$ cat config.mk
export PLATFORM = asap7
export DESIGN_NAME = mips_cpu_writeback_arbiter_flat
export DESIGN_NICKNAME = d
export VERILOG_FILES = /design/src/rtl/mips_cpu_pkg.sv /design/src/rtl/mips_cpu_writeback_arbiter_if.sv /design/src/rtl/mips_cpu_wb_fifo.sv /design/src/rtl/mips_cpu_writeback_arbiter.sv /design/src/flat_wrapper.sv
export SDC_FILE = /design/constraint.sdc
export NUM_CORES = 1
export LEC_CHECK = 0
export BUFFER_PORTS_ARGS = -buffer_cell BUFx2_ASAP7_75t_R
export CAP_MARGIN = 25
export CORE_MARGIN = 2
export CORE_UTILIZATION = 53
export CORNER = WC
export CTS_BUF_LIST = BUFx4_ASAP7_75t_R
export CTS_CLUSTER_DIAMETER = 15
export DETAILED_ROUTE_END_ITERATION = 8
export PLACE_DENSITY = 0.75
export RECOVER_POWER = 50
export SLEW_MARGIN = 20
export SYNTH_ARGS = -nofsm -noshare
export SYNTH_HDL_FRONTEND = slang
export SYNTH_SLANG_ARGS = --single-unit
export TNS_END_PERCENT = 1
$ cat constraint.sdc
# times in ps, capacitances in fF
create_clock -name clk -period 720 [get_ports clk]
set_clock_uncertainty 15 [all_clocks]
set_input_delay 72 -clock clk [delete_from_list [all_inputs] [get_ports clk]]
set_output_delay 72 -clock clk [all_outputs]
set_load 1 [all_outputs]
$ cat src/rtl/mips_cpu_pkg.sv
// Shared widths and the write-back request record used by the CPU write-back path.
package mips_cpu_pkg;

  localparam int REG_ADDR_W = 5;
  localparam int DATA_W     = 32;
  localparam int NUM_REGS   = 1 << REG_ADDR_W;

  typedef struct packed {
    logic [REG_ADDR_W-1:0] reg_addr;
    logic [DATA_W-1:0]     data;
  } wb_req_t;

endpackage

$ cat src/rtl/mips_cpu_writeback_arbiter_if.sv
// Write-back arbiter bus: ALU/multi-cycle producers, scoreboard queries, register-file port.
// Defining WB_BYPASS_EN adds the fwd_hit_n/fwd_data_n forwarding outputs.
interface mips_cpu_writeback_arbiter_if #(
  parameter int FIFO_DEPTH = 4
);
  import mips_cpu_pkg::*;

  logic                         alu_valid;
  logic [REG_ADDR_W-1:0]        alu_reg;
  logic [DATA_W-1:0]            alu_data;
  logic                         alu_stall;
  logic                         mc_valid;
  logic                         mc_ready;
  logic [REG_ADDR_W-1:0]        mc_reg;
  logic [DATA_W-1:0]            mc_data;
  logic                         issue_valid;
  logic [REG_ADDR_W-1:0]        issue_reg;
  logic [REG_ADDR_W-1:0]        query_reg_1;
  logic [REG_ADDR_W-1:0]        query_reg_2;
  logic                         busy_1;
  logic                         busy_2;
  logic                         rf_write_enable;
  logic [REG_ADDR_W-1:0]        rf_write_reg;
  logic [DATA_W-1:0]            rf_write_data;
  logic                         sb_error;
  logic [$clog2(FIFO_DEPTH):0]  fifo_count;
`ifdef WB_BYPASS_EN
  logic                         fwd_hit_1;
  logic                         fwd_hit_2;
  logic [DATA_W-1:0]            fwd_data_1;
  logic [DATA_W-1:0]            fwd_data_2;
`endif

  // Arbiter side.
  modport slave (
`ifdef WB_BYPASS_EN
    output fwd_hit_1, fwd_hit_2, fwd_data_1, fwd_data_2,
`endif
    input  alu_valid, alu_reg, alu_data, mc_valid, mc_reg, mc_data,
    input  issue_valid, issue_reg, query_reg_1, query_reg_2,
    output alu_stall, mc_ready, busy_1, busy_2,
    output rf_write_enable, rf_write_reg, rf_write_data, sb_error, fifo_count
  );

  // Producer / decode / register-file side.
  modport master (
`ifdef WB_BYPASS_EN
    input  fwd_hit_1, fwd_hit_2, fwd_data_1, fwd_data_2,
`endif
    output alu_valid, alu_reg, alu_data, mc_valid, mc_reg, mc_data,
    output issue_valid, issue_reg, query_reg_1, query_reg_2,
    input  alu_stall, mc_ready, busy_1, busy_2,
    input  rf_write_enable, rf_write_reg, rf_write_data, sb_error, fifo_count
  );

endinterface

$ cat src/rtl/mips_cpu_wb_fifo.sv
// Small power-of-two FIFO buffering multi-cycle write-back results.
module mips_cpu_wb_fifo
  import mips_cpu_pkg::*;
#(
  parameter int DEPTH = 4
) (
  input  logic                     clk,
  input  logic                     reset,
  input  logic                     push_i,
  input  logic                     pop_i,
  input  wb_req_t                  data_i,
  output wb_req_t                  data_o,
  output logic                     full_o,
  output logic                     empty_o,
  output logic [$clog2(DEPTH):0]   count_o
);
  localparam int PTR_W = $clog2(DEPTH);
  localparam int CNT_W = PTR_W + 1;

  wb_req_t            mem_q [DEPTH];
  logic [PTR_W-1:0]   wr_ptr_q, rd_ptr_q;
  logic [CNT_W-1:0]   count_q;
  logic               do_push, do_pop;

  assign full_o  = (count_q == CNT_W'(DEPTH));
  assign empty_o = (count_q == '0);
  assign count_o = count_q;
  assign data_o  = mem_q[rd_ptr_q];
  assign do_push = push_i && !full_o;
  assign do_pop  = pop_i && !empty_o;

  // Storage needs no reset: occupancy alone decides which entries are live.
  always_ff @(posedge clk) begin
    if (do_push) begin
      mem_q[wr_ptr_q] <= data_i;
    end
  end

  always_ff @(posedge clk) begin
    if (reset) begin
      wr_ptr_q <= '0;
      rd_ptr_q <= '0;
      count_q  <= '0;
    end else begin
      if (do_push) begin
        wr_ptr_q <= wr_ptr_q + PTR_W'(1);
      end
      if (do_pop) begin
        rd_ptr_q <= rd_ptr_q + PTR_W'(1);
      end
      unique case ({do_push, do_pop})
        2'b10:   count_q <= count_q + CNT_W'(1);
        2'b01:   count_q <= count_q - CNT_W'(1);
        default: count_q <= count_q;
      endcase
    end
  end

endmodule

$ cat src/rtl/mips_cpu_writeback_arbiter.sv
// Merges ALU and multi-cycle results onto the single register-file write port and
// tracks pending multi-cycle destinations. Optional forwarding outputs: WB_BYPASS_EN.
module mips_cpu_writeback_arbiter
  import mips_cpu_pkg::*;
#(
  parameter int FIFO_DEPTH   = 4,
  parameter int STARVE_LIMIT = 4
) (
  input  logic                         clk,
  input  logic                         reset,
  mips_cpu_writeback_arbiter_if.slave  bus
);
  localparam int CNT_W = $clog2(FIFO_DEPTH) + 1;
  localparam int SC_W  = $clog2(STARVE_LIMIT + 1);
  localparam logic [SC_W-1:0] STARVE_MAX = SC_W'(STARVE_LIMIT);

  wb_req_t               mc_req, fifo_head, winner;
  logic                  fifo_full, fifo_empty, fifo_push, fifo_pop;
  logic                  forced, alu_take;
  logic [CNT_W-1:0]      fifo_count;
  logic [SC_W-1:0]       starve_q, starve_d;
  logic [NUM_REGS-1:0]   pending_q, pending_d;
  logic                  sb_error_q, sb_error_d;
  logic                  rf_we_q, rf_we_d;
  logic [REG_ADDR_W-1:0] rf_reg_q;
  logic [DATA_W-1:0]     rf_data_q;

  assign bus.mc_ready = !fifo_full && !reset;
  assign fifo_push    = bus.mc_valid && bus.mc_ready;

  always_comb begin
    mc_req.reg_addr = bus.mc_reg;
    mc_req.data     = bus.mc_data;
  end

  mips_cpu_wb_fifo #(
    .DEPTH (FIFO_DEPTH)
  ) u_fifo (
    .clk     (clk),
    .reset   (reset),
    .push_i  (fifo_push),
    .pop_i   (fifo_pop),
    .data_i  (mc_req),
    .data_o  (fifo_head),
    .full_o  (fifo_full),
    .empty_o (fifo_empty),
    .count_o (fifo_count)
  );

  // A starved FIFO head pre-empts the ALU, which then has to hold its result.
  always_comb begin
    forced   = (starve_q == STARVE_MAX) && !fifo_empty;
    fifo_pop = !fifo_empty && (forced || !bus.alu_valid);
    alu_take = bus.alu_valid && !forced;

    winner.reg_addr = bus.alu_reg;
    winner.data     = bus.alu_data;
    if (fifo_pop) begin
      winner = fifo_head;
    end
    rf_we_d = (fifo_pop || alu_take) && (winner.reg_addr != '0);

    starve_d = starve_q;
    if (fifo_empty || fifo_pop) begin
      starve_d = '0;
    end else if (starve_q != STARVE_MAX) begin
      starve_d = starve_q + SC_W'(1);
    end
  end

  // Clear before set so a same-cycle issue to the retiring register keeps it pending.
  always_comb begin
    pending_d = pending_q;
    if (fifo_pop) begin
      pending_d[fifo_head.reg_addr] = 1'b0;
    end
    if (bus.issue_valid) begin
      pending_d[bus.issue_reg] = 1'b1;
    end
    pending_d[0] = 1'b0;

    sb_error_d = sb_error_q ||
                 (bus.issue_valid && (bus.issue_reg != '0) && pending_q[bus.issue_reg]);
  end

  always_ff @(posedge clk) begin
    if (reset) begin
      starve_q   <= '0;
      pending_q  <= '0;
      sb_error_q <= 1'b0;
      rf_we_q    <= 1'b0;
      rf_reg_q   <= '0;
      rf_data_q  <= '0;
    end else begin
      starve_q   <= starve_d;
      pending_q  <= pending_d;
      sb_error_q <= sb_error_d;
      rf_we_q    <= rf_we_d;
      rf_reg_q   <= winner.reg_addr;
      rf_data_q  <= winner.data;
    end
  end

  assign bus.alu_stall       = bus.alu_valid && forced;
  assign bus.busy_1          = pending_q[bus.query_reg_1];
  assign bus.busy_2          = pending_q[bus.query_reg_2];
  assign bus.rf_write_enable = rf_we_q;
  assign bus.rf_write_reg    = rf_reg_q;
  assign bus.rf_write_data   = rf_data_q;
  assign bus.sb_error        = sb_error_q;
  assign bus.fifo_count      = fifo_count;

`ifdef WB_BYPASS_EN
  // Covers the cycle where the register file still returns the pre-write value.
  assign bus.fwd_hit_1  = rf_we_q && (rf_reg_q == bus.query_reg_1) && (bus.query_reg_1 != '0);
  assign bus.fwd_hit_2  = rf_we_q && (rf_reg_q == bus.query_reg_2) && (bus.query_reg_2 != '0);
  assign bus.fwd_data_1 = rf_data_q;
  assign bus.fwd_data_2 = rf_data_q;
`endif

endmodule

$ cat src/flat_wrapper.sv
// flat-port wrapper written by rule: the top's interface ports become plain ports
module mips_cpu_writeback_arbiter_flat import mips_cpu_pkg::*;
#(
  parameter int FIFO_DEPTH   = 4,
  parameter int STARVE_LIMIT = 4
)
  (clk, reset, bus_alu_valid, bus_alu_reg, bus_alu_data, bus_mc_valid, bus_mc_reg, bus_mc_data, bus_issue_valid, bus_issue_reg, bus_query_reg_1, bus_query_reg_2, bus_alu_stall, bus_mc_ready, bus_busy_1, bus_busy_2, bus_rf_write_enable, bus_rf_write_reg, bus_rf_write_data, bus_sb_error, bus_fifo_count);
  mips_cpu_writeback_arbiter_if #(.FIFO_DEPTH(FIFO_DEPTH)) bus_i ();
  input  logic clk;
  input  logic reset;
  input wire logic [$bits(bus_i.alu_valid)-1:0] bus_alu_valid;
  input wire logic [$bits(bus_i.alu_reg)-1:0] bus_alu_reg;
  input wire logic [$bits(bus_i.alu_data)-1:0] bus_alu_data;
  input wire logic [$bits(bus_i.mc_valid)-1:0] bus_mc_valid;
  input wire logic [$bits(bus_i.mc_reg)-1:0] bus_mc_reg;
  input wire logic [$bits(bus_i.mc_data)-1:0] bus_mc_data;
  input wire logic [$bits(bus_i.issue_valid)-1:0] bus_issue_valid;
  input wire logic [$bits(bus_i.issue_reg)-1:0] bus_issue_reg;
  input wire logic [$bits(bus_i.query_reg_1)-1:0] bus_query_reg_1;
  input wire logic [$bits(bus_i.query_reg_2)-1:0] bus_query_reg_2;
  output wire logic [$bits(bus_i.alu_stall)-1:0] bus_alu_stall;
  output wire logic [$bits(bus_i.mc_ready)-1:0] bus_mc_ready;
  output wire logic [$bits(bus_i.busy_1)-1:0] bus_busy_1;
  output wire logic [$bits(bus_i.busy_2)-1:0] bus_busy_2;
  output wire logic [$bits(bus_i.rf_write_enable)-1:0] bus_rf_write_enable;
  output wire logic [$bits(bus_i.rf_write_reg)-1:0] bus_rf_write_reg;
  output wire logic [$bits(bus_i.rf_write_data)-1:0] bus_rf_write_data;
  output wire logic [$bits(bus_i.sb_error)-1:0] bus_sb_error;
  output wire logic [$bits(bus_i.fifo_count)-1:0] bus_fifo_count;
  assign bus_i.alu_valid = bus_alu_valid;
  assign bus_i.alu_reg = bus_alu_reg;
  assign bus_i.alu_data = bus_alu_data;
  assign bus_i.mc_valid = bus_mc_valid;
  assign bus_i.mc_reg = bus_mc_reg;
  assign bus_i.mc_data = bus_mc_data;
  assign bus_i.issue_valid = bus_issue_valid;
  assign bus_i.issue_reg = bus_issue_reg;
  assign bus_i.query_reg_1 = bus_query_reg_1;
  assign bus_i.query_reg_2 = bus_query_reg_2;
  assign bus_alu_stall = bus_i.alu_stall;
  assign bus_mc_ready = bus_i.mc_ready;
  assign bus_busy_1 = bus_i.busy_1;
  assign bus_busy_2 = bus_i.busy_2;
  assign bus_rf_write_enable = bus_i.rf_write_enable;
  assign bus_rf_write_reg = bus_i.rf_write_reg;
  assign bus_rf_write_data = bus_i.rf_write_data;
  assign bus_sb_error = bus_i.sb_error;
  assign bus_fifo_count = bus_i.fifo_count;
  mips_cpu_writeback_arbiter #(.FIFO_DEPTH(FIFO_DEPTH), .STARVE_LIMIT(STARVE_LIMIT)) u_core (.clk(clk), .reset(reset), .bus(bus_i));
endmodule
==> key figures, run 1 <==
Run status
  – Status: finished with violations
  – Failing checks: slew limit

Critical path
  – Register-to-Register Path Depth: 8
  – Setup crit start kind: flip-flop
  – Crit end category: primary output
  – Critical Path AT: 507 ps
  – Max stage delay on crit path: 112 ps
  – Crit path top cell by count: OR3x1
  – WP data required: ~630 ps
  – Reg2Reg Setup Slack: approximately 130 ps
  – Worst Setup SP: u_core.pending_q[27]
  – Crit path capture: bus_busy_2
  – Critical Path Slowest Stage Cell: DFFHQNx1
  – Reg2reg end: u_core.u_fifo.mem_q[1][9]
  – Max Fanout on Critical Path: 4
  – CP cell instances: NAND2x1, OA211x2, OR3x1, AND3x1, OR3x1, OA21x2, BUFx2
  – Setup CP Type: flip-flop to primary output
  – Reg2reg start: u_core.u_fifo.count_o[0]

Die
  – Core Rows: 64
  – Die Width: 21.54 um
  – Starting Density: 0.5412
  – # IOs: between 100 and 150
  – Die H: approximately 22 um
  – Core ar.: around 300 um^2
  – Die ar.: 464.1 um^2

Clock tree
  – Worst-Skew Late Latency: 139 ps
  – Total CTS buffers: between 40 and 50
  – Clk sinks: 230
  – Htree depth: 2
  – Root Buffer: BUFx4
  – Clock transition at path regs: 27 ps
  – CTS resizes: 0
  – CTS tree: built
  – Maximum root-to-sink buffer count: 3

GRT
  – Number of global-route vias before repair: 11080
  – GRT Total Usage: 0.08755
  – Largest net degree at the start of global routing: 89
  – Grt total ovfl: 0
  – First-pass GRT wire length: 5424 um

Timing
  – Final hold violation count: 0
  – Period utilization: 0.8255
  – RSZ-0062 raised after global routing: no
  – Relative slew slack: -0.03351
  – Worst hold slack: around 7.9 ps
  – Setup-failing EPs final: 0
  – Fin Setup TNS: 0 ps
  – Worst Tran Pin Value: 330.7 ps
  – Fin. max-slew vios: between 40 and 50
  – Max Clk Rate: ~1.7 GHz
  – Fin crit period: 594.4 ps

Logic synthesis
  – Flops & latches, synth: 230
  – Synth Net Count: ~1500
  – Mapped Cells: between 1000 and 1500
  – Cell Area, Synth: 163.1 um^2
  – Simple-Gate Fraction of Synth Area: 0.2235
  – Warnings from Yosys: 1
  – XOR/XNOR share of the synthesized area: 0.005900
  – Adder-Cell Fraction of Synth Area: 0
  – Seq/Total Area, Yosys: 0.4112
  – Compound-gate portion of the synthesized area: 0.2417
  – Post-synth cell types: 28
  – Syn_area_per_cell: between 0.1 and 0.15 um^2
  – Main combinational cell family by area after synthesis: compound AO/OA/AOI/OAI gates

Detailed routing
  – Pre-Repair DR Iteration Count: 4
  – Total vias in the final route: 12170
  – Vias per cell: 6.998
  – Number of routed nets with antenna violations: 0
  – DRT Wirelength: roughly 3500 um
  – Drt wl/cell: 1.997 um
  – DR iter-0 viols: 297
  – # DRC: 0

Layout
  – Share of cells above drive strength 1: 0.3644
  – Top reg by flops: u_core.u_fifo.mem_q
  – Post-layout util: 0.6222
  – Synth-to-layout area growth: 14.97%
  – Ant. Diodes: 0
  – Final #Nets: 1678
  – Max reg flops: 148

Flow run
  – Max Cap Violations: 0

Place
  – Placer Congestion: roughly 0.56
  – Detail Placement HPWL: 2233 um
  – IO buf count: 139

Power and ir drop
  – Pleak: 2147 nW
  – VDD IR-drop max: 1.450 mV
  – Pwr dens: 5323 nW/um^2

Worst hold path
  – HP Class: primary input to flip-flop
[layout by cell type (no fill, tap or decap), types with 2 or more instances in the layout]
master / Yosys / layout
INVx1: 169 / 168
NOR2x1: 164 / 164
BUFx4: 0 / 62
OA211x2: 148 / 148
AO21x1: 183 / 182
XOR2x2: 2 / 2
AO221x1: 2 / 2
BUFx16f: 0 / 2
OA21x2: 14 / 14
BUFx6f: 1 / 2
NOR3x1: 2 / 2
AO32x1: 26 / 26
OR3x1: 56 / 56
BUFx2: 128 / 329
INVx2: 1 / 9
AND4x1: 7 / 7
AO21x2: 2 / 3
NAND2x1: 135 / 135
AND2x2: 3 / 3
AND3x1: 38 / 38
AOI21x1: 7 / 7
DFFHQNx1: 230 / 228
BUFx5: 0 / 2
AO22x1: 2 / 2
XNOR2x2: 4 / 4
OR5x1: 4 / 4
[per-stage QoR]
step           area (um^2)  setup WS (ps)  cells  power (mW)
6_report             187.5          125.6   1739      0.9982
5_1_grt              187.5          108.5   1739       1.034
4_1_cts              184.9          127.3   1712      0.9947
3_5_place_dp         166.6          187.9   1485      0.7608
3_3_place_gp         166.6          187.9   1485      0.7574
2_1_floorplan        163.1          263.7   1358      0.7234
[cell usage after synthesis]
master / instances / area share
OAI21x1: 1 / 0.00072
AND2x2: 3 / 0.0016
NOR3x1: 2 / 0.0020
BUFx6f: 1 / 0.00089
OR3x1: 56 / 0.030
BUFx3: 26 / 0.014
INVx2: 1 / 0.00036
AOI21x1: 7 / 0.0050
AND4x1: 7 / 0.0044
AO32x1: 26 / 0.019
XNOR2x2: 4 / 0.0039
AND5x1: 1 / 0.00072
AO221x1: 2 / 0.0018
OR5x1: 4 / 0.0029
AO21x2: 2 / 0.0013
XOR2x2: 2 / 0.0020
DFFHQNx1: 230 / 0.41
AND3x1: 38 / 0.020
OA211x2: 148 / 0.11
AO21x1: 183 / 0.098
NAND2x1: 135 / 0.072
OA21x2: 14 / 0.0088
AO22x1: 2 / 0.0016
OR4x1: 1 / 0.00063
BUFx2: 128 / 0.057
NOR2x1: 164 / 0.088
OR2x2: 1 / 0.00054
INVx1: 169 / 0.045
[critical path, delay by kind of cell, from the launching register on]
| family | cells | cell delay, ps |
|---|---|---|
| AO/OA/AOI/OAI | 2 | 87 |
| flip-flops | 1 | 112 |
| AND/OR/NAND/NOR | 4 | 140 |
| buffers and inverters | 1 | 30 |
[power breakdown]
part	switching [mW]	leakage, nW	internal [mW]
Sequential	0.0486	693	0.415
Combinational	0.134	1340	0.169
Clock	0.107	110	0.122
Total	0.290	2150	0.706
[logic make-up (layout without fill, tap and decap cells)]
logic type	Yosys count	after routing
AOI/OAI and AO/OA	385	385
and+or+nand+nor	412	412
buffers and inverters	325	578
DFF	230	230
xor gates and xnor gates	6	6
[worst min path at each step]
stage	end	slack, ps	cells after the start	from
2_1_floorplan	u_core.u_fifo.count_o[1]	48	1	reset
3_3_place_gp	u_core.bus.sb_error	83	2	u_core.bus.sb_error
3_5_place_dp	u_core.bus.sb_error	85	2	u_core.bus.sb_error
4_1_cts	u_core.pending_q[12]	0.1	3	bus_issue_reg[3]
5_1_grt	u_core.pending_q[12]	0.1	3	bus_issue_reg[2]
6_report	u_core.pending_q[12]	8	3	bus_issue_reg[2]
[per-layer routing]
metal,global-route usage,wire (um)
M2,0.2018,1350
M4,0.02777,384
M7,0,0
M6,0,0
M5,0.02218,133
M3,0.1740,1603
[cell type report]
| cell class | instances | area, um^2 |
|---|---|---|
| well taps | 128 | 3.732 |
| inverters | 170 | 7.465 |
| multi-input cells | 803 | 76.85 |
| fillers | 1609 | 113.9 |
| flip-flops and latches | 230 | 67.11 |
| repair buffers | 337 | 25.44 |
| clock inverters | 9 | 0.5978 |
| clock buffers | 62 | 6.328 |
[timing repair]
item,4_1_cts,5_1_grt
hold buffers,156,21
hold endpoints to repair,205,65
setup buffers,0,0
Note: power is estimated with default switching activity, not from simulation.
==> inputs of run 2 (changes only) <==
==> constraint.sdc (replaced) <==
# times in ps, capacitances in fF
create_clock -name clk -period 550 [get_ports clk]
set_clock_uncertainty 15 [all_clocks]
set_input_delay 55 -clock clk [delete_from_list [all_inputs] [get_ports clk]]
set_output_delay 55 -clock clk [all_outputs]
set_load 1 [all_outputs]
==> run 2 against run 1 <==
The run ends with setup timing unresolved. Critical path depth unchanged. First-iteration DRC count increased by 11%. Via count increased by 4.8%. Register-to-register slack got worse by 140 ps. Global-route usage increased by 0.37 points. Non-clock buffer count increased by 96. Critical path type unchanged. Final area increased by 3.4%. Largest power group unchanged. Sequential share of layout area decreased by 1.2 points.
==> key figures, run 2 (same netlist as run 1, synthesis figures left out) <==
Timing
  – Fin crit period: about 560 ps
  – Worst Tran Pin Value: 228.0 ps (-102.7 ps)
  – Max Clk Rate: ~1.8 GHz
  – Setup-failing EPs final: 3 (+3)
  – Fin Setup TNS: -21.11 ps (-21.11 ps)
  – Relative slew slack: 0.2875 (+0.3211)
  – RSZ-0062 raised after global routing: yes
  – Final hold violation count: 0 (unchanged)
  – Setup WS post-layout: -7.880 ps (-133.5 ps)
  – Period utilization: 1.014
  – Fin. max-slew vios: 0 (-100%)

Clock tree
  – Clock transition at path regs: 27 ps (about the same)
  – Worst-Skew Late Latency: 138 ps (about the same)
  – CTS tree: built
  – Root Buffer: BUFx4
  – Htree depth: 2 (unchanged)
  – Total CTS buffers: 42 (unchanged)
  – Maximum root-to-sink buffer count: 3 (unchanged)
  – Clk sinks: 230 (unchanged)

Power and ir drop
  – Pleak: 2228 nW (+3.7%)
  – VDD IR-drop max: 2.164 mV (+49%)
  – Sequential power share: 0.457 (-0.008)
  – Overall Power: 1.329 mW (+33%)
  – P_int: 0.9377 mW (+33%)
  – Logic gate share of total power: 0.317 (+0.012)
  – Switching part of the total: 0.2928 (+0.002499)
  – Switching power: 0.3892 mW (+34%)
  – Pwr dens: 6852 nW/um^2 (+29%)
  – Clk pwr share: 0.226 (-0.004)

GRT
  – Grt total ovfl: 0 (unchanged)
  – Number of global-route vias before repair: 11700 (+5.6%)
  – GRT Total Usage: 0.09121 (+0.003654)
  – First-pass GRT wire length: 5663 um (+4.4%)
  – Largest net degree at the start of global routing: 83 (-6.7%)

Critical path
  – Setup CP Type: flip-flop to primary output
  – Reg2Reg Setup Slack: -7 ps (-136 ps)
  – Reg2reg end: u_core.u_fifo.mem_q[2][3]
  – Setup crit start kind: flip-flop
  – Crit end category: primary output
  – Reg2reg start: u_core.u_fifo.count_o[0]
  – Delay-heaviest family, CP: compound AO/OA/AOI/OAI gates
  – Critical Path Slowest Stage Cell: DFFHQNx1
  – CP cell instances: NAND2x1, OA211x2, OA21x2, AO21x1, AO21x1, OA21x2, BUFx3
  – Max Fanout on Critical Path: 3 (-1)
  – Register-to-Register Path Depth: 7 (-1)
  – Critical Path AT: 488 ps (-19 ps)
  – CP Buf/Inv Count: 1 (unchanged)
  – WP data required: 480 ps (-153 ps)
  – Max stage delay on crit path: 102 ps (-9 ps)

Worst hold path
  – WHS Path Cells: 4 (+1)
  – Min-delay src: bus_alu_data[9]
  – HP Class: primary input to flip-flop
  – Sink of the worst hold path: u_core.bus.rf_write_data[9]

Layout
  – Max reg flops: 148 (unchanged)
  – Post-layout util: 0.6436 (+0.02143)
  – Top reg by flops: u_core.u_fifo.mem_q
  – Commonest non-fill, non-tap cell in the layout: BUFx2
  – Synth-to-layout area growth: 18.93%
  – Ant. Diodes: 0 (unchanged)
  – Layout Cells excl Fill: 1837 (+5.6%)
  – Commonest cells after routing, fill and taps aside: BUFx2, DFFHQNx1, AO21x1
  – Share of cells above drive strength 1: 0.3996 (+0.03528)
  – Final #Nets: 1774 (+5.7%)
  – Post-route cell area: 194.0 um^2 (+3.4%)

Die
  – Core Rows: 64 (unchanged)
  – Starting Density: 0.5412 (unchanged)
  – Core ar.: 301.4 um^2 (unchanged)
  – Die H: 21.54 um (unchanged)
  – # IOs: 140 (unchanged)
  – Die Width: 21.54 um (unchanged)
  – Die ar.: 464.1 um^2 (unchanged)

Detailed routing
  – Drt wl/cell: 1.999 um (+0.12%)
  – Length of routed M4 wiring: 412 um (+7.3%)
  – DRT Wirelength: 3672 um (+5.8%)
  – Wire length on M2: 1406 um (+4.1%)
  – Vias per cell: 6.945 (-0.76%)
  – # DRC: 0 (unchanged)
  – Pre-Repair DR Iteration Count: 4 (unchanged)
  – Routed wl M3: 1708 um (+6.6%)
  – Number of routed nets with antenna violations: 0 (unchanged)
  – Total vias in the final route: 12760 (+4.8%)
  – DR iter-0 viols: 331 (+11%)
  – Top routing layer used: M5

Place
  – Placer Congestion: 0.5671 (+0.41%)
  – Detail Placement HPWL: 2241 um (+0.35%)
  – IO buf count: 139 (unchanged)
  – Placed cells: 1490 (+0.34%)
  – Area post-placement: 167.2 um^2 (+0.34%)

Run status
  – Failing checks: setup timing
  – Status: finished with violations

Flow run
  – Max Cap Violations: 0 (unchanged)
run 2: final cells by class:
cell class | instances | area [um^2]
fill | 1584 | 107.4
tap | 128 | 3.732
timing repair buffer | 433 | 31.90
inverter | 170 | 7.465
clock buffer | 61 | 6.226
clock inverter | 12 | 0.7290
multi-input combinational | 803 | 76.82
sequential | 230 | 67.11
run 2: per-stage QoR:
stage	hold WS, ps	setup slack (ps)
6_report	7.826	-7.880
3_3_place_gp	76.78	58.66
3_5_place_dp	76.65	52.77
2_1_floorplan	31.32	93.73
4_1_cts	0.02572	-11.62
5_1_grt	0.2786	-25.61
run 2: tightest hold or removal path, delay by kind of cell:
kind	cells	cell delay, ps
compound gates	1	46
buf+inv	3	77
run 2: power groups by stage:
stage	registers (mW)	logic [mW]	clock network, mW
2_1_floorplan	0.613	0.333	0
3_3_place_gp	0.619	0.373	0
3_5_place_dp	0.620	0.377	0
4_1_cts	0.607	0.418	0.302
5_1_grt	0.612	0.445	0.317
6_report	0.607	0.422	0.301
run 2: worst max-delay path by stage:
stage / to / from / cells after the start / slack [ps]
2_1_floorplan: u_core.pending_q[4] / flip-flop / 8 / 94
3_3_place_gp: u_core.bus.rf_write_data[19] / flip-flop / 4 / 59
3_5_place_dp: u_core.bus.rf_write_data[19] / flip-flop / 5 / 53
4_1_cts: bus_busy_1 / u_core.pending_q[26] / 7 / -12
5_1_grt: bus_busy_1 / u_core.pending_q[26] / 7 / -26
6_report: bus_busy_2 / u_core.pending_q[22] / 7 / -8
run 2: what timing repair did:
action / 4_1_cts / 5_1_grt
pin swaps: 14 / 6
endpoints found under the hold margin: 226 / 18
hold buffers: 249 / 18
setup endpoints to repair: 2 / 10
gates cloned: 0 / 0
gates resized for setup: 2 / 2
setup buffers: 7 / 0
run 2: per-layer routing:
metal  vias to the layer above  GRT usage
M2                        6702     0.2087
M4                         140    0.02491
M6                           0          0
M7                           -          0
M3                         778     0.1857
M1                        5138          -
M5                           0    0.02305
==> inputs of run 3 (changes only) <==
--- a/config.mk
+++ b/config.mk
@@ -5,7 +5,6 @@
 export SDC_FILE = /design/constraint.sdc
 export NUM_CORES = 1
 export LEC_CHECK = 0
-export BUFFER_PORTS_ARGS = -buffer_cell BUFx2_ASAP7_75t_R
 export CAP_MARGIN = 25
 export CORE_MARGIN = 2
 export CORE_UTILIZATION = 53
@@ -13,7 +12,8 @@
 export CTS_BUF_LIST = BUFx4_ASAP7_75t_R
 export CTS_CLUSTER_DIAMETER = 15
 export DETAILED_ROUTE_END_ITERATION = 8
-export PLACE_DENSITY = 0.75
+export DONT_BUFFER_PORTS = 1
+export PLACE_DENSITY = 0.71
 export RECOVER_POWER = 50
 export SLEW_MARGIN = 20
 export SYNTH_ARGS = -nofsm -noshare
==> run 3 against run 2 <==
The run now ends clean. Combinational power is 1% higher. Total power up 0.50%. Routed wire length grew 3.4%. Highest routed layer unchanged. Largest cell class unchanged.
==> key figures, run 3 (same netlist as run 1, synthesis figures left out) <==
Run status
  – Status: finished, final reports clean

Layout
  – Register area: 67.11 um^2 (unchanged)
  – Top reg by flops: u_core.u_fifo.mem_q
  – Commonest non-fill, non-tap cell in the layout: BUFx2
  – Synth-to-layout area growth: 18.68%
  – Final #Nets: 1767 (-0.39%)
  – Max reg flops: 148 (unchanged)
  – Footprint of the multi-input gates: 76.84 um^2 (about the same)
  – Ant. Diodes: 0 (unchanged)
  – Share of cells above drive strength 1: 0.3963 (-0.003300)
  – Fillers: 1518 (-4.2%)
  – Post-layout util: 0.6423 (-0.001354)
  – Commonest cells after routing, fill and taps aside: BUFx2, DFFHQNx1, AO21x1

GRT
  – Number of global-route vias before repair: 11030 (-5.8%)
  – GRT Total Usage: 0.09088 (-0.0003264)
  – Largest net degree at the start of global routing: 83 (unchanged)
  – First-pass GRT wire length: 5570 um (-1.6%)
  – Grt total ovfl: 0 (unchanged)

Clock tree
  – Htree depth: 2 (unchanged)
  – CTS resizes: 0 (-2)
  – Total CTS buffers: 42 (unchanged)
  – Clk sinks: 230 (unchanged)
  – Maximum root-to-sink buffer count: 3 (unchanged)
  – Root Buffer: BUFx4
  – Worst-Skew Late Latency: 136 ps (-2 ps)
  – Clock transition at path regs: 26 ps (-2 ps)
  – CTS tree: built

Power and ir drop
  – Switching part of the total: 0.2899 (-0.002905)
  – Overall Power: 1.336 mW (+0.50%)
  – Clk pwr share: 0.225 (about the same)
  – Pleak: 2236 nW (+0.38%)
  – VDD IR-drop max: 2.265 mV (+4.7%)
  – Switching power: 0.3873 mW (-0.50%)
  – Sequential power share: 0.455 (-0.002)
  – Logic gate share of total power: 0.320 (+0.003)
  – P_int: 0.9463 mW (+0.92%)
  – Pwr dens: 6901 nW/um^2 (+0.71%)

Critical path
  – Setup CP Type: flip-flop to flip-flop
  – Setup crit start kind: flip-flop
  – Critical Path AT: 649 ps (+161 ps)
  – Max Fanout on Critical Path: 36 (+33)
  – Crit end category: flip-flop
  – WP data required: 664 ps (+184 ps)

Timing
  – Relative slew slack: 0.3237 (+0.03618)
  – Fin Setup TNS: 0 ps (+21.11 ps)
  – Setup-failing EPs final: 0 (-3)
  – Worst Tran Pin Value: 216.4 ps (-11.58 ps)
  – Final hold violation count: 0 (unchanged)
  – Period utilization: 0.9735 (-0.04085)
  – Max Clk Rate: 1.868 GHz (+4.2%)
  – RSZ-0062 raised after global routing: no
  – Fin. max-slew vios: 0 (unchanged)
  – Fin crit period: 535.4 ps (-22.47 ps)

Die
  – Core Rows: 64 (unchanged)
  – Starting Density: 0.5412 (unchanged)
  – Core ar.: 301.4 um^2 (unchanged)
  – # IOs: 140 (unchanged)
  – Die Width: 21.54 um (unchanged)
  – Die ar.: 464.1 um^2 (unchanged)
  – Die H: 21.54 um (unchanged)

Place
  – Detail Placement HPWL: 2283 um (+1.9%)
  – IO buf count: 0 (-100%)
  – Placer Congestion: 0.5678 (+0.12%)

Worst hold path
  – HP Class: primary input to flip-flop

Detailed routing
  – Routed wl M3: 1765 um (+3.3%)
  – DR iter-0 viols: 355 (+7.3%)
  – Pre-Repair DR Iteration Count: 4 (unchanged)
  – DRT Wirelength: 3796 um (+3.4%)
  – Top routing layer used: M5
  – Vias per cell: 7.021 (+1.1%)
  – Total vias in the final route: 12820 (+0.49%)
  – Wire length on M2: 1455 um (+3.5%)
  – Number of routed nets with antenna violations: 0 (unchanged)
  – # DRC: 0 (unchanged)
  – Drt wl/cell: 2.079 um (+4.0%)
  – Length of routed M4 wiring: 422 um (+2.4%)

Flow run
  – Max Cap Violations: 0 (unchanged)
==> run 3: cell types whose count changed in the layout (fill, tap and decap cells not counted), sizes merged <==
cell	change
INV	-6
BUF	-5
==> run 3: timing repair <==
action / CTS / global route
hold buffers: 286 / 118
setup endpoints to repair: 0 / 1
setup buffers: 0 / 2
hold endpoints to repair: 228 / 76
==> run 3: worst paths after layout <==
path	startpoint	endpoint	slack, ps	cells past startpoint
worst min register to register	u_core.u_fifo.rd_ptr_q[0]	flip-flop	83	2
worst min-delay path	bus_issue_reg[1]	u_core.pending_q[2]	9	4
worst max register to register	flip-flop	u_core.bus.rf_write_data[7]	15	7
worst max-delay path	flip-flop	u_core.bus.rf_write_data[7]	15	7
==> run 3: power groups by stage <==
stage | clock (mW) | sequential (mW) | combinational [mW]
after floorplan | 0 | 0.613 | 0.333
after detailed placement | 0 | 0.620 | 0.345
after CTS | 0.301 | 0.607 | 0.410
after global routing | 0.318 | 0.613 | 0.450
after global placement | 0 | 0.620 | 0.342
final | 0.300 | 0.608 | 0.428
==> run 3: per-layer routing <==
metal / track usage / vias to the layer above
M1: - / 5120
M2: 0.2122 / 6715
M3: 0.1763 / 832
M4: 0.03063 / 154
M5: 0.02410 / 0
M6: 0 / 0
M7: 0 / -
==> run 3: layout make-up <==
class,count,area share
clock buffer,63,0.03322
clock inverter,6,0.001958
inverter,170,0.03864
multi-input combinational,803,0.3969
sequential,230,0.3467
tap,128,0.01928
timing repair buffer,426,0.1633
==> run 3: critical path, cell delays in order, from the launching register on <==
cell and delay [ps]:
DFFHQNx3 146, BUFx6f 77, BUFx6f 67, NAND2x1 21
OA211x2 56, OR3x1 45, OA211x2 54, BUFx2 32
==> run 3: metrics by stage <==
stage / hold slack, ps / setup WS [ps] / area [um^2] / cells
after floorplan: 31.32 / 93.73 / 163.1 / 1358
after global placement: 34.99 / 51.34 / 157.2 / 1351
after detailed placement: 35.17 / 47.86 / 157.2 / 1351
after CTS: -74.30 / 10.78 / 184.9 / 1706
after global routing: 0.9025 / 1.699 / 193.6 / 1826
final: 8.638 / 14.59 / 193.6 / 1826
